**config.mk**
```make
export PLATFORM = ihp-sg13g2
export DESIGN_NAME = vector_mult
export DESIGN_NICKNAME = d
export VERILOG_FILES = /design/src/rtl/vector_pkg.sv /design/src/rtl/mult_lane.sv /design/src/rtl/vector_mult.sv
export SDC_FILE = /design/constraint.sdc
export NUM_CORES = 1
export LEC_CHECK = 0
export ABC_AREA = 1
export BUFFER_PORTS_ARGS = -buffer_cell sg13g2_buf_2
export CAP_MARGIN = 15
export CORE_MARGIN = 20
export CORE_UTILIZATION = 55
export CTS_CLUSTER_DIAMETER = 200
export DETAILED_ROUTE_END_ITERATION = 12
export PLACE_DENSITY = 0.74
export SYNTH_ARGS = -nofsm -noshare
export SYNTH_HDL_FRONTEND = slang
export SYNTH_SLANG_ARGS = --single-unit
export TNS_END_PERCENT = 1
```
**constraint.sdc**
```tcl
create_clock -name Clock -period 6.8 [get_ports Clock]
set_input_delay 0.34 -clock Clock [delete_from_list [all_inputs] [get_ports Clock]]
set_output_delay 0.34 -clock Clock [all_outputs]
set_load 0.01 [all_outputs]
```
**src/rtl/vector_pkg.sv**
```systemverilog
// Shared constants and helpers for the vector datapath blocks.
// Holds the pipeline depth, the product width and the lane slice offsets.
package vector_pkg;

    localparam int PIPE_DEPTH = 2;

    function automatic int prod_w(input int w);
        return 2 * w;
    endfunction

    function automatic int op_lo(input int i, input int w);
        return i * w;
    endfunction

    function automatic int prod_lo(input int i, input int w);
        return i * prod_w(w);
    endfunction

endpackage

```
**src/rtl/mult_lane.sv**
```systemverilog
// One multiplier lane: the full-width product register for stage S2.
// Ports: Clock, Reset_n, load (capture a*b), a, b (W_u each), p (2*W_u).
// VECTOR_MULT_SIGNED_EN selects a two's-complement product.
module mult_lane
    import vector_pkg::*;
#(
    parameter int W_u = 8
) (
    input  logic                     Clock,
    input  logic                     Reset_n,
    input  logic                     load,
    input  logic [W_u-1:0]           a,
    input  logic [W_u-1:0]           b,
    output logic [prod_w(W_u)-1:0]   p
);

    localparam int PW = prod_w(W_u);

    logic [PW-1:0] ax;
    logic [PW-1:0] bx;
    logic [PW-1:0] prod;

    // Extending to the product width first keeps the low 2*W_u bits exact.
`ifdef VECTOR_MULT_SIGNED_EN
    assign ax = {{W_u{a[W_u-1]}}, a};
    assign bx = {{W_u{b[W_u-1]}}, b};
`else
    assign ax = {{W_u{1'b0}}, a};
    assign bx = {{W_u{1'b0}}, b};
`endif

    assign prod = ax * bx;

    always_ff @(posedge Clock or negedge Reset_n) begin
        if (!Reset_n) begin
            p <= '0;
        end else if (load) begin
            p <= prod;
        end
    end

endmodule

```
**src/rtl/vector_mult.sv**
```systemverilog
// Two-stage element-wise vector multiplier with valid/ready handshakes.
// Ports: Clock, Reset_n, inValid/inReady/u/v in, outValid/outReady/p out,
// inFlight = pairs held. VECTOR_MULT_SIGNED_EN selects signed elements.
module vector_mult
    import vector_pkg::*;
#(
    parameter int DIM = 2,
    parameter int W_u = 8
) (
    input  logic                   Clock,
    input  logic                   Reset_n,
    input  logic                   inValid,
    output logic                   inReady,
    input  logic [DIM*W_u-1:0]     u,
    input  logic [DIM*W_u-1:0]     v,
    output logic                   outValid,
    input  logic                   outReady,
    output logic [DIM*2*W_u-1:0]   p,
    output logic [1:0]             inFlight
);

    localparam int PW = prod_w(W_u);

    logic                 s1_valid;
    logic                 s2_valid;
    logic [DIM*W_u-1:0]   s1_u;
    logic [DIM*W_u-1:0]   s1_v;
    logic [DIM*PW-1:0]    prod;
    logic                 in_xfer;
    logic                 out_xfer;
    logic                 s2_load;

    // Depends only on stage state and outReady, never on inValid.
    assign inReady  = !s1_valid || !s2_valid || outReady;
    assign in_xfer  = inValid && inReady;
    assign out_xfer = s2_valid && outReady;
    assign s2_load  = s1_valid && (!s2_valid || outReady);

    assign outValid = s2_valid;
    assign p        = s2_valid ? prod : '0;

    // S1 can take new data whenever inReady is high (empty or draining).
    always_ff @(posedge Clock or negedge Reset_n) begin
        if (!Reset_n) begin
            s1_valid <= 1'b0;
            s1_u     <= '0;
            s1_v     <= '0;
        end else if (inReady) begin
            s1_valid <= inValid;
            if (inValid) begin
                s1_u <= u;
                s1_v <= v;
            end
        end
    end

    always_ff @(posedge Clock or negedge Reset_n) begin
        if (!Reset_n) begin
            s2_valid <= 1'b0;
        end else if (s2_load) begin
            s2_valid <= 1'b1;
        end else if (out_xfer) begin
            s2_valid <= 1'b0;
        end
    end

    always_ff @(posedge Clock or negedge Reset_n) begin
        if (!Reset_n) begin
            inFlight <= 2'd0;
        end else begin
            unique case ({in_xfer, out_xfer})
                2'b10:   inFlight <= inFlight + 2'd1;
                2'b01:   inFlight <= inFlight - 2'd1;
                default: inFlight <= inFlight;
            endcase
        end
    end

    for (genvar i = 0; i < DIM; i++) begin : g_lane
        mult_lane #(
            .W_u(W_u)
        ) u_lane (
            .Clock   (Clock),
            .Reset_n (Reset_n),
            .load    (s2_load),
            .a       (s1_u[op_lo(i, W_u) +: W_u]),
            .b       (s1_v[op_lo(i, W_u) +: W_u]),
            .p       (prod[prod_lo(i, W_u) +: PW])
        );
    end

endmodule

```
Word level (Yosys, flattened, before mapping)
Cells that the tools add are included.

word-level totals
  logic and storage cells = 28
  input bits = 36
  register bits after elaboration = 68
  output and inout port bits = 36

cells by class
  add/subtract/negate cells = 2
  equal/unequal tests = 2
  multipliers = 2
  reductions and logical operators = 11
  muxes and demuxes = 4

operator list
  cell                                                                   number
  8-bit by 8-bit multiplier with 16-bit output                           2
  32-bit 2-to-1 mux                                                      1
  2-bit one-hot mux with 2 select lines                                  1
  2-bit nonzero test                                                     2
  1-bit logical AND                                                      3
  1-bit logical OR                                                       3
  2-bit by 1-bit adder with 2-bit output, second input constant          1
  2-bit by 1-bit equality test with 1-bit output, second input constant  1
  2-bit equality test, second input constant                             1
  1-bit logical NOT                                                      2
  1-bit 2-to-1 mux                                                       2
  2-bit AND reduction                                                    1
  2-bit by 1-bit subtractor with 2-bit output, second input constant     1

Longest topological paths before layout
Gate-level depths: netlist of run 1.

  depth after elaboration = 6
  gate-level depth with buffers = 35
  depth with buffers taken out = 34

Cells and area by module
A second synthesis of run 1 with hierarchy kept.

unflattened totals
  cells, all modules = 1,272
  area, all modules = 14,386.1 µm²

by module, submodules not included
  module       times used  sequential area each (µm²)  cells each  area an instance (µm²)
  mult_lane    2           783.8                       522         5,481.2
  vector_mult  1           1,763.6                     228         3,423.8

Worst setup path after synthesis of run 1
No wires, ideal clock.

  path kind = reg-to-reg
  start point = register s1_v[15]
  end point = register g_lane[1].u_lane.p[15]
  data required time = 6,683 ps
  library setup time = 117 ps
  clock period less this slack = 2,252 ps
  buffers on the path = 1
  cell stages (with the launch flop) = 22
  slack = 4,548 ps
  arrival time = 2,136 ps
  cell sequence = dfrbpq_1 buf_16 nand2_2 xor2_1 xnor2_1 xor2_1 xor2_1 xnor2_1 xnor2_1 xor2_1 xnor2_1 xnor2_1 nand2_2 nand3_1 nand3_1 nand2_2 nand3_1 nand2_2 nand2_2 nand2_2 nand2_2 nand2_2

between the ends
  longest elaborated chain between the ends = 1

ends and longest elaborated chain
  what                                          RTL line           source
  start: declaration                            vector_mult.sv:27  logic [DIM*W_u-1:0] s1_v;
  start signal: assignment                      vector_mult.sv:52  s1_v <= v;
  8-bit by 8-bit multiplier with 16-bit output  mult_lane.sv:32    assign prod = ax * bx;
  end signal: assignment                        mult_lane.sv:38    p <= prod;
  end: declaration                              mult_lane.sv:14    output logic [prod_w(W_u)-1:0] p

Every way passes these cells.
A chain may end at the register's enable or synchronous reset.

Worst setup path after layout of run 1
  start point = register s1_u[1]
  end point = register g_lane[0].u_lane.p[14]

between the ends
  longest elaborated chain between the ends = 1

ends and longest elaborated chain
  what                                          RTL line           source
  start: declaration                            vector_mult.sv:26  logic [DIM*W_u-1:0] s1_u;
  start signal: assignment                      vector_mult.sv:51  s1_u <= u;
  8-bit by 8-bit multiplier with 16-bit output  mult_lane.sv:32
  end signal: assignment                        mult_lane.sv:38
  end: declaration                              mult_lane.sv:14

Every way passes these cells.

==> impl_metrics.csv, run 1 <==
group,metric,value,unit
detailed_routing,drt_iter0_markers,285,
synth,yosys.area.top_type,"dfrbpq_1",
timing,hold_violations,0,
synth,synth.area.top_cells,"dfrbpq_1, nand2_1, xnor2_1",
synth,synth_cells,1124,
synth,ys_seq_elements,68,
placed_design,dpl.hpwl,19.51,mm
timing,setup_tns,0,ns
setup_path,slowest_stage,"dfrbpq_1",
timing,slew_violations,0,
detailed_routing,wl,23.47,mm
clocking,cts_buffers,17,
detailed_routing,drt-wirelength-per-cell,19.02,um
setup_path,cp.required,6.98,ns
timing,tightest_slew,0.2686,ns
pwr,p_total,3.105,mW
detailed_routing,detail_route.drc_violations,0,
setup_path,worst-r2r-cell-count,26,
final_layout,final_nets,1260,
global_routing,grt_remaining_overflow,0,
synth,syn_area_per_cell,11.95,um^2
floorplanning,rows,40,
timing,max_freq,0.3654,GHz
global_routing,antenna_found_initial,0,
clocking,cts_setup_buffers,0,
setup_path,cp.arrival,2.92,ns
pwr,vdd_drop_max,11420,uV
setup_path,worst-setup-path-type,"register to register",
pwr,p_per_area,214.0,nW/um^2
detailed_routing,metal2_length,11.63,mm
clocking,cts-resized-gates,0,
setup_path,path_max_fanout,8,
timing,fin_crit_sh,0.4024,
setup_path,r2r_end,"g_lane[0].u_lane.p[14]",
detailed_routing,dr.pass1.iters,4,
setup_path,max_stage_delay,0.18,ns
detailed_routing,metal3_wirelength,11.25,mm
timing,period_needed,2.736,ns
timing,fin_worst_skew,0.004596,ns
clocking,cts_sinks,68,
final_layout,nFillCells,1389,
placed_design,portBuffers,71,
synth,synth.top_cell.area_share,0.2480,
synth,syn_area,13430,um^2
setup_path,path_common_cell,"nand2_2",
placed_design,place_area,13700,um^2
detailed_routing,ant_nets,0,
setup_path,r2r_start,"s1_u[1]",
global_routing,track_usage,0.08425,
timing,hold_ws,0.2171,ns
min_path,min_to,"s1_v[1]",
detailed_routing,vias,6600,
outcome,status,"finished with violations",
floorplanning,core,23590,um^2
floorplanning,n_tap_cell,0,
final_layout,finish.utilization,0.6152,
setup_path,rrSetupSlack,4.06,ns
floorplanning,design.die.area,38530,um^2
detailed_routing,post_drt_via_cell_ratio,5.348,
placed_design,place_congestion,0.5153,
min_path,holdCritStartpoint,"v[1]",
clocking,cts_root_buf,"buf_8",
floorplanning,ios,72,
min_path,holdPathStages,3,
synth,ys.flop_type,"dfrbpq_1",
global_routing,grt_start_max_net_pins,17,
global_routing,grt_pass1_vias,6803,
pwr,power.leakage,629.8,nW
placed_design,dpl.cell_count,1205,
timing,rsz0062_at_grt,"no",
clocking,clock_latency,0.30,ns
placed_design,dp_slack,4.090,ns
setup_path,start_kind,"register",
clocking,path_clk_slew,0.03,ns
global_routing,grt_pass1_wl,38.86,mm
synth,synthesis.nets,1160,
timing,drv_fanout,1,
final_layout,instances_no_fill,1234,
synth,synth_common_cells,"nand2_1, inv_1, nor2_1",
floorplanning,initial_core_util,0.5695,
final_layout,layout-drive-gt1-share,0.1305,
timing,slew-limit-headroom,0.8929,
floorplanning,die_w,196.3,um
setup_path,endpoint_kind,"register",
clocking,ctsHoldBuffers,0,
setup_path,path_buf_inv,1,
floorplanning,die_h,196.3,um
synth,synth_cell_types,31,
final_layout,area_growth_syn_to_layout,8.023,%
job,maxCapViolations,0,
clocking,cts_tree,"built",
detailed_routing,metal4WireLength,587,um
min_path,min_path_type,"primary input to register",
final_layout,final_area,14510,um^2
synth,yosysWarnings,1,
setup_path,cp_top_family,"simple AND/OR/NAND/NOR gates",
timing,setup_viol,0,
outcome,violations,"max-fanout violations",
timing,setup_slack,4.064,ns
clocking,cts_buffer_depth,2,
clocking,htreeDepth,4,
synth,post-synth-top-count-cell,"nand2_1",
final_layout,num_antenna_cells,0,
synth,yosysSeqAreaShare,0.2480,
[tightest hold or removal path, cell delays in order]
cell	delay (ns)
buf_2	0.05
nor2_1	0.03
a21oi_1	0.03
[report_power, final]
part	internal (mW)	switching (mW)
logic	0.806	1.02
registers	0.713	0.0535
clock network	0.357	0.152
total	1.88	1.23
[kinds of logic after synthesis]
logic type / synth area share
mux: 0.03390
simple gates: 0.3467
flops: 0.2480
xor+xnor: 0.1750
buf+inv: 0.1179
compound gates: 0.07846
[layout by cell type (no fill, tap or decap), types with 7 or more instances in the layout]
| master | synthesis | routed |
|---|---|---|
| nand2_2 | 60 | 60 |
| a21o_1 | 7 | 7 |
| and2_1 | 15 | 15 |
| buf_16 | 5 | 16 |
| buf_1 | 16 | 57 |
| buf_2 | 8 | 71 |
| xnor2_1 | 93 | 93 |
| nor2b_1 | 17 | 17 |
| nand2_1 | 260 | 260 |
| dfrbpq_1 | 68 | 68 |
| mux2_1 | 24 | 24 |
| a21oi_1 | 76 | 76 |
| o21ai_1 | 20 | 20 |
| nor2_1 | 97 | 97 |
| nand2b_1 | 28 | 28 |
| inv_1 | 139 | 151 |
| xor2_1 | 69 | 69 |
| nand3_1 | 70 | 70 |
[worst max-delay path by stage]
stage                                   to  startpoint  cells after the start  slack [ns]
global placement    g_lane[0].u_lane.p[14]     s1_u[1]                     26        4.16
detailed placement  g_lane[0].u_lane.p[14]     s1_u[1]                     26        4.09
global route        g_lane[0].u_lane.p[14]     s1_u[1]                     26        3.74
finish              g_lane[0].u_lane.p[14]     s1_u[1]                     26        4.06
CTS                 g_lane[0].u_lane.p[14]     s1_u[1]                     26        4.06
floorplan           g_lane[1].u_lane.p[15]    s1_v[15]                     21        4.55
[flip-flops by register name (all words and copies together) (netlist names)]
register	flops
outValid	1
g_lane.u_lane.p	32
inFlight	2
s1_valid	1
s1_v	16
s1_u	16
[routing by layer]
layer | GRT usage | share of wire | vias to the layer above
Metal3 | 0.1450 | 0.48 | 95
Metal5 | 0 | 0 | -
Metal2 | 0.1974 | 0.50 | 2805
Metal4 | 0 | 0.025 | 0
Metal1 | - | - | 3700
[area by class of cell]
cell class	count	area (um^2)	area share
clock buffer	17	749.3	0.05164
multi-input combinational	866	8519	0.5870
sequential	68	3331	0.2296
inverter	143	789.3	0.05439
clock inverter	12	65.32	0.004501
timing repair buffer	128	1058	0.07289
Power figures use the tool's default switching activity.
==> run 2, diff against run 1 <==
- clock period: 6.8 -> 2.55 ns (I/O delays scaled with it)
==> impl_metrics.csv, run 2 (synthesis results as in run 1) <==
group,metric,value,unit
floorplanning,die_w,196.3,um
floorplanning,rows,40,
final_layout,largest_reg_flops,32,
floorplanning,n_tap_cell,0,
timing,rsz0062_at_grt,"yes",
global_routing,grt_pass1_vias,7061,
pwr,power_switching,3.437,mW
pwr,power.leakage,606.7,nW
detailed_routing,drt_iter0_markers,229,
final_layout,final_nets,1327,
placed_design,portBuffers,71,
timing,fin_worst_skew,0.003956,ns
clocking,cts_sinks,68,
detailed_routing,vias,6941,
min_path,min_path_type,"primary input to register",
global_routing,grt_start_max_net_pins,17,
final_layout,top_register,"g_lane.u_lane.p",
final_layout,top_regs,"g_lane.u_lane.p (32), s1_u (16), s1_v (16)",
floorplanning,initial_core_util,0.5695,
global_routing,antenna_found_initial,0,
timing,tightest_slew,0.4267,ns
timing,slew-limit-headroom,0.8298,
final_layout,layout-drive-gt1-share,0.1599,
timing,slew_violations,0,
setup_path,r2r_start,"s1_u[1]",
timing,drv_fanout,1,
final_layout,area_growth_syn_to_layout,13.84,%
pwr,p_seq_frac,0.241,
timing,setup_viol,0,
final_layout,num_antenna_cells,0,
pwr,combinationalPowerShare,0.602,
final_layout,final_area,15290,um^2
setup_path,endpoint_kind,"register",
clocking,path_clk_slew,0.03,ns
global_routing,track_usage,0.08671,
setup_path,worst-setup-path-type,"register to register",
detailed_routing,metal2_length,12.51,mm
min_path,holdCritStartpoint,"u[4]",
timing,fin_crit_sh,0.9855,
setup_path,cp.arrival,2.69,ns
placed_design,place_congestion,0.5185,
timing,setup_slack,0.03686,ns
floorplanning,die_h,196.3,um
clocking,cts_buffer_depth,2,
final_layout,regArea,3369,um^2
clocking,htreeDepth,4,
detailed_routing,wl,24.61,mm
clocking,cts_root_buf,"buf_8",
detailed_routing,ant_nets,0,
detailed_routing,drt-wirelength-per-cell,18.92,um
clocking,cts_buffers,17,
floorplanning,ios,72,
clocking,cts_tree,"built",
job,maxCapViolations,0,
detailed_routing,post_drt_via_cell_ratio,5.335,
setup_path,crit_start,"s1_u[1]",
global_routing,grt_remaining_overflow,0,
timing,hold_violations,0,
pwr,clockPowerShare,0.157,
setup_path,path_max_fanout,6,
placed_design,dp_slack,-0.01713,ns
floorplanning,design.die.area,38530,um^2
timing,max_freq,0.3979,GHz
detailed_routing,dr.pass1.iters,4,
outcome,violations,"max-fanout violations",
final_layout,layout_common_cells,"nand2_1, inv_1, buf_1, nor2_1, xnor2_1",
final_layout,mostFrequentLayoutCell,"nand2_1",
setup_path,cp.required,2.73,ns
timing,period_needed,2.513,ns
outcome,status,"finished with violations",
setup_path,start_kind,"register",
floorplanning,core,23590,um^2
pwr,vdd_drop_max,11360,uV
global_routing,grt_pass1_wl,40.04,mm
placed_design,dpl.hpwl,19.53,mm
placed_design,place_area,13730,um^2
pwr,p_per_area,566.3,nW/um^2
final_layout,nFillCells,1303,
clocking,clock_latency,0.30,ns
detailed_routing,metal4WireLength,605,um
final_layout,finish.utilization,0.6484,
pwr,p_int,5.223,mW
detailed_routing,metal3_wirelength,11.50,mm
pwr,switching_share,0.3968,
detailed_routing,detail_route.drc_violations,0,
final_layout,multi_input_area,8597,um^2
run 2: cell type report:
class,count,area share
clock inverters,12,0.004271
repair buffers,195,0.1127
clock buffers,17,0.04900
inverters,143,0.05161
multi-input cells,866,0.5621
flip-flops and latches,68,0.2203
run 2: final timing paths:
path,end,slack [ns],cells past startpoint
setup / recovery,g_lane[0].u_lane.p[14],0.04,25
hold / removal,s1_u[4],0.02,2
setup reg to reg,g_lane[0].u_lane.p[14],0.04,25
hold reg to reg,inFlight[1],0.28,1
max in group asynchronous,g_lane[0].u_lane.p[3],1.70,4
min in group asynchronous,s1_u[7],0.08,1
run 2: timing repair:
| item | 4_1_cts | 5_1_grt |
|---|---|---|
| hold endpoints to repair | 5 | 12 |
| cloned | 0 | 0 |
| pin swaps | 10 | 48 |
| setup buffers | 13 | 32 |
| resized for setup | 7 | 36 |
| hold buffers | 5 | 12 |
| setup endpoints to repair | 4 | 11 |
run 2: stage by stage:
step	setup TNS [ns]	hold WS, ns	power, mW	instances
floorplan	0	0.2245	6.154	1124
global placement	0	0.2708	6.839	1210
detailed placement	-0.01724	0.2678	6.962	1210
CTS	-0.0002978	0.00007411	8.443	1257
global route	-1.131	0.0003796	9.374	1301
finish	0	0.02203	8.660	1301
run 2: power by group through the flow:
| stage | logic (mW) | registers [mW] | clock network [mW] |
|---|---|---|---|
| after CTS | 4.98 | 2.08 | 1.38 |
| after global routing | 5.82 | 2.12 | 1.43 |
| after global placement | 4.76 | 2.08 | 0 |
| final | 5.21 | 2.09 | 1.36 |
| after detailed placement | 4.88 | 2.09 | 0 |
| after floorplan | 4.16 | 1.99 | 0 |
run 2: layer usage:
layer / GRT usage / vias up / part of all wire
Metal1: - / 3843 / -
Metal2: 0.2011 / 2988 / 0.51
Metal3: 0.1509 / 110 / 0.47
Metal4: 0 / 0 / 0.025
Metal5: 0 / - / 0
run 2: worst max-delay path, cell delays in order, from the launching register on:
cell and delay [ns]:
dfrbpq_2 0.22, nand2_1 0.12, nor2_2 0.11, xnor2_1 0.15
xnor2_1 0.15, xor2_1 0.16, xor2_1 0.17, xnor2_1 0.11
nor2b_1 0.14, a21oi_2 0.11, o21ai_1 0.16, nand2_2 0.07
nand2_2 0.05, nand2_2 0.05, nand2_2 0.04, nand2_2 0.06
nand2_2 0.05, nand2_1 0.06, nand2_2 0.06, nand2_2 0.05
nand2_2 0.04, nand2_2 0.06, nand2_1 0.06, nand2_2 0.06
nand3_1 0.06, nand2_2 0.05
==> run 3, diff against run 2 <==
- CORE_UTILIZATION: 55 -> 60
- PLACE_DENSITY: 0.74 -> 0.8
==> impl_metrics.csv, run 3 (synthesis results as in run 1) <==
group,metric,value,unit
detailed_routing,dr.pass1.iters,5,
detailed_routing,ant_nets,0,
final_layout,mostFrequentLayoutCell,"nand2_1",
clocking,cts_sinks,68,
detailed_routing,wl,25.14,mm
setup_path,cp.arrival,2.77,ns
final_layout,layout-drive-gt1-share,0.1502,
global_routing,antenna_found_initial,0,
detailed_routing,post_drt_via_cell_ratio,5.495,
timing,max_freq,0.3857,GHz
clocking,path_clk_slew,0.03,ns
clocking,clock_latency,0.30,ns
outcome,violations,"max-fanout violations, negative setup slack",
timing,fin_worst_skew,0.01340,ns
final_layout,area_growth_syn_to_layout,11.18,%
outcome,status,"finished with violations",
floorplanning,n_tap_cell,0,
timing,period_needed,2.593,ns
timing,drv_fanout,1,
timing,tightest_slew,0.4111,ns
floorplanning,rows,38,
placed_design,portBuffers,71,
placed_design,dpl.hpwl,19.84,mm
placed_design,place_congestion,0.5206,
placed_design,dpl.cell_count,1210,
timing,hold_violations,0,
floorplanning,die_w,189.6,um
min_path,min_path_type,"primary input to register",
floorplanning,design.die.area,35960,um^2
pwr,p_per_area,577.7,nW/um^2
timing,setup_viol,2,
timing,hold_ws,0.02149,ns
final_layout,layout_common_cells,"nand2_1, inv_1, nor2_1, xnor2_1, buf_1",
pwr,vdd_drop_max,23160,uV
clocking,cts_buffer_depth,2,
floorplanning,initial_core_util,0.6265,
clocking,cts_root_buf,"buf_8",
clocking,cts_tree,"built",
clocking,cts_buffers,17,
final_layout,final_area,14940,um^2
pwr,power.leakage,500.6,nW
timing,fin_crit_sh,1.017,
setup_path,endpoint_kind,"register",
floorplanning,ios,72,
timing,slew_violations,0,
final_layout,largest_reg_flops,32,
timing,setup_slack,-0.04279,ns
setup_path,start_kind,"register",
final_layout,num_antenna_cells,0,
clocking,htreeDepth,4,
global_routing,grt_start_max_net_pins,17,
detailed_routing,vias,7022,
final_layout,top_register,"g_lane.u_lane.p",
setup_path,worst-setup-path-type,"register to register",
floorplanning,die_h,189.6,um
setup_path,path_max_fanout,6,
global_routing,grt_pass1_vias,7028,
floorplanning,core,21440,um^2
final_layout,top_regs,"g_lane.u_lane.p (32), s1_u (16), s1_v (16)",
placed_design,place_area,13740,um^2
detailed_routing,detail_route.drc_violations,0,
global_routing,grt_remaining_overflow,0,
detailed_routing,drt_iter0_markers,361,
final_layout,finish.utilization,0.6966,
job,maxCapViolations,0,
final_layout,instances_no_fill,1278,
global_routing,grt_pass1_wl,40.15,mm
setup_path,cp.required,2.73,ns
global_routing,track_usage,0.09298,
detailed_routing,drt-wirelength-per-cell,19.67,um
timing,slew-limit-headroom,0.8360,
final_layout,final_nets,1304,
timing,rsz0062_at_grt,"yes",
-- run 3: stage by stage --
stage	total power [mW]	setup WS, ns	setup TNS (ns)
after global routing	9.287	-0.2616	-1.596
after CTS	8.398	0.002131	0
final	8.629	-0.04279	-0.06901
after global placement	6.806	0.03929	0
after detailed placement	6.954	-0.05251	-0.1047
after floorplan	6.154	0.2976	0
-- run 3: final timing paths --
path | cells past startpoint | endpoint | slack [ns] | startpoint
setup / recovery | 24 | g_lane[0].u_lane.p[14] | -0.04 | s1_v[6]
hold / removal | 3 | s1_u[7] | 0.02 | u[7]
setup reg to reg | 24 | g_lane[0].u_lane.p[14] | -0.04 | s1_v[6]
hold reg to reg | 1 | inFlight[1] | 0.28 | inFlight[1]
max in group asynchronous | 3 | g_lane[1].u_lane.p[8] | 1.91 | Reset_n
min in group asynchronous | 1 | s1_u[6] | 0.08 | Reset_n
-- run 3: metal layers --
| metal | routed length [um] | vias up | GRT usage | share of wire |
|---|---|---|---|---|
| Metal5 | 0 | - | 0 | 0 |
| Metal2 | 12290 | 3076 | 0.2103 | 0.49 |
| Metal1 | - | 3798 | - | - |
| Metal4 | 670 | 0 | 0 | 0.027 |
| Metal3 | 12180 | 148 | 0.1660 | 0.48 |
-- run 3: layout make-up --
cell class,instances,area [um^2]
multi-input combinational,866,8551
fill,1097,6506
inverter,143,789.3
clock inverter,12,65.32
timing repair buffer,172,1422
clock buffer,17,749.3
sequential,68,3358
-- run 3: worst max-delay path, stage by stage (launching register included) --
cell,delay (ns)
dfrbpq_1,0.25
nand2_2,0.10
xnor2_1,0.13
nor2_1,0.06
a21oi_1,0.12
xnor2_1,0.16
buf_1,0.10
inv_1,0.03
a21oi_1,0.09
xnor2_1,0.13
xnor2_1,0.15
xor2_1,0.18
xnor2_1,0.18
xnor2_1,0.18
nand2_2,0.08
nand2_2,0.04
nand2_1,0.06
nand2_2,0.06
nand2_2,0.05
nand2_2,0.04
nand2_2,0.06
nand2_1,0.06
nand2_2,0.05
nand3_1,0.06
nand2_2,0.04
-- run 3: repair_timing --
action | CTS | global route
pin swaps | 5 | 39
resized for setup | 3 | 26
endpoints found under the hold margin | 1 | 2
setup endpoints to repair | 5 | 9
hold buffers | 1 | 2
setup buffers | 4 | 32
-- run 3: power breakdown --
group	switching, mW	internal [mW]
clock network	0.412	0.952
registers	0.171	1.91
logic	2.87	2.31
total	3.46	5.17
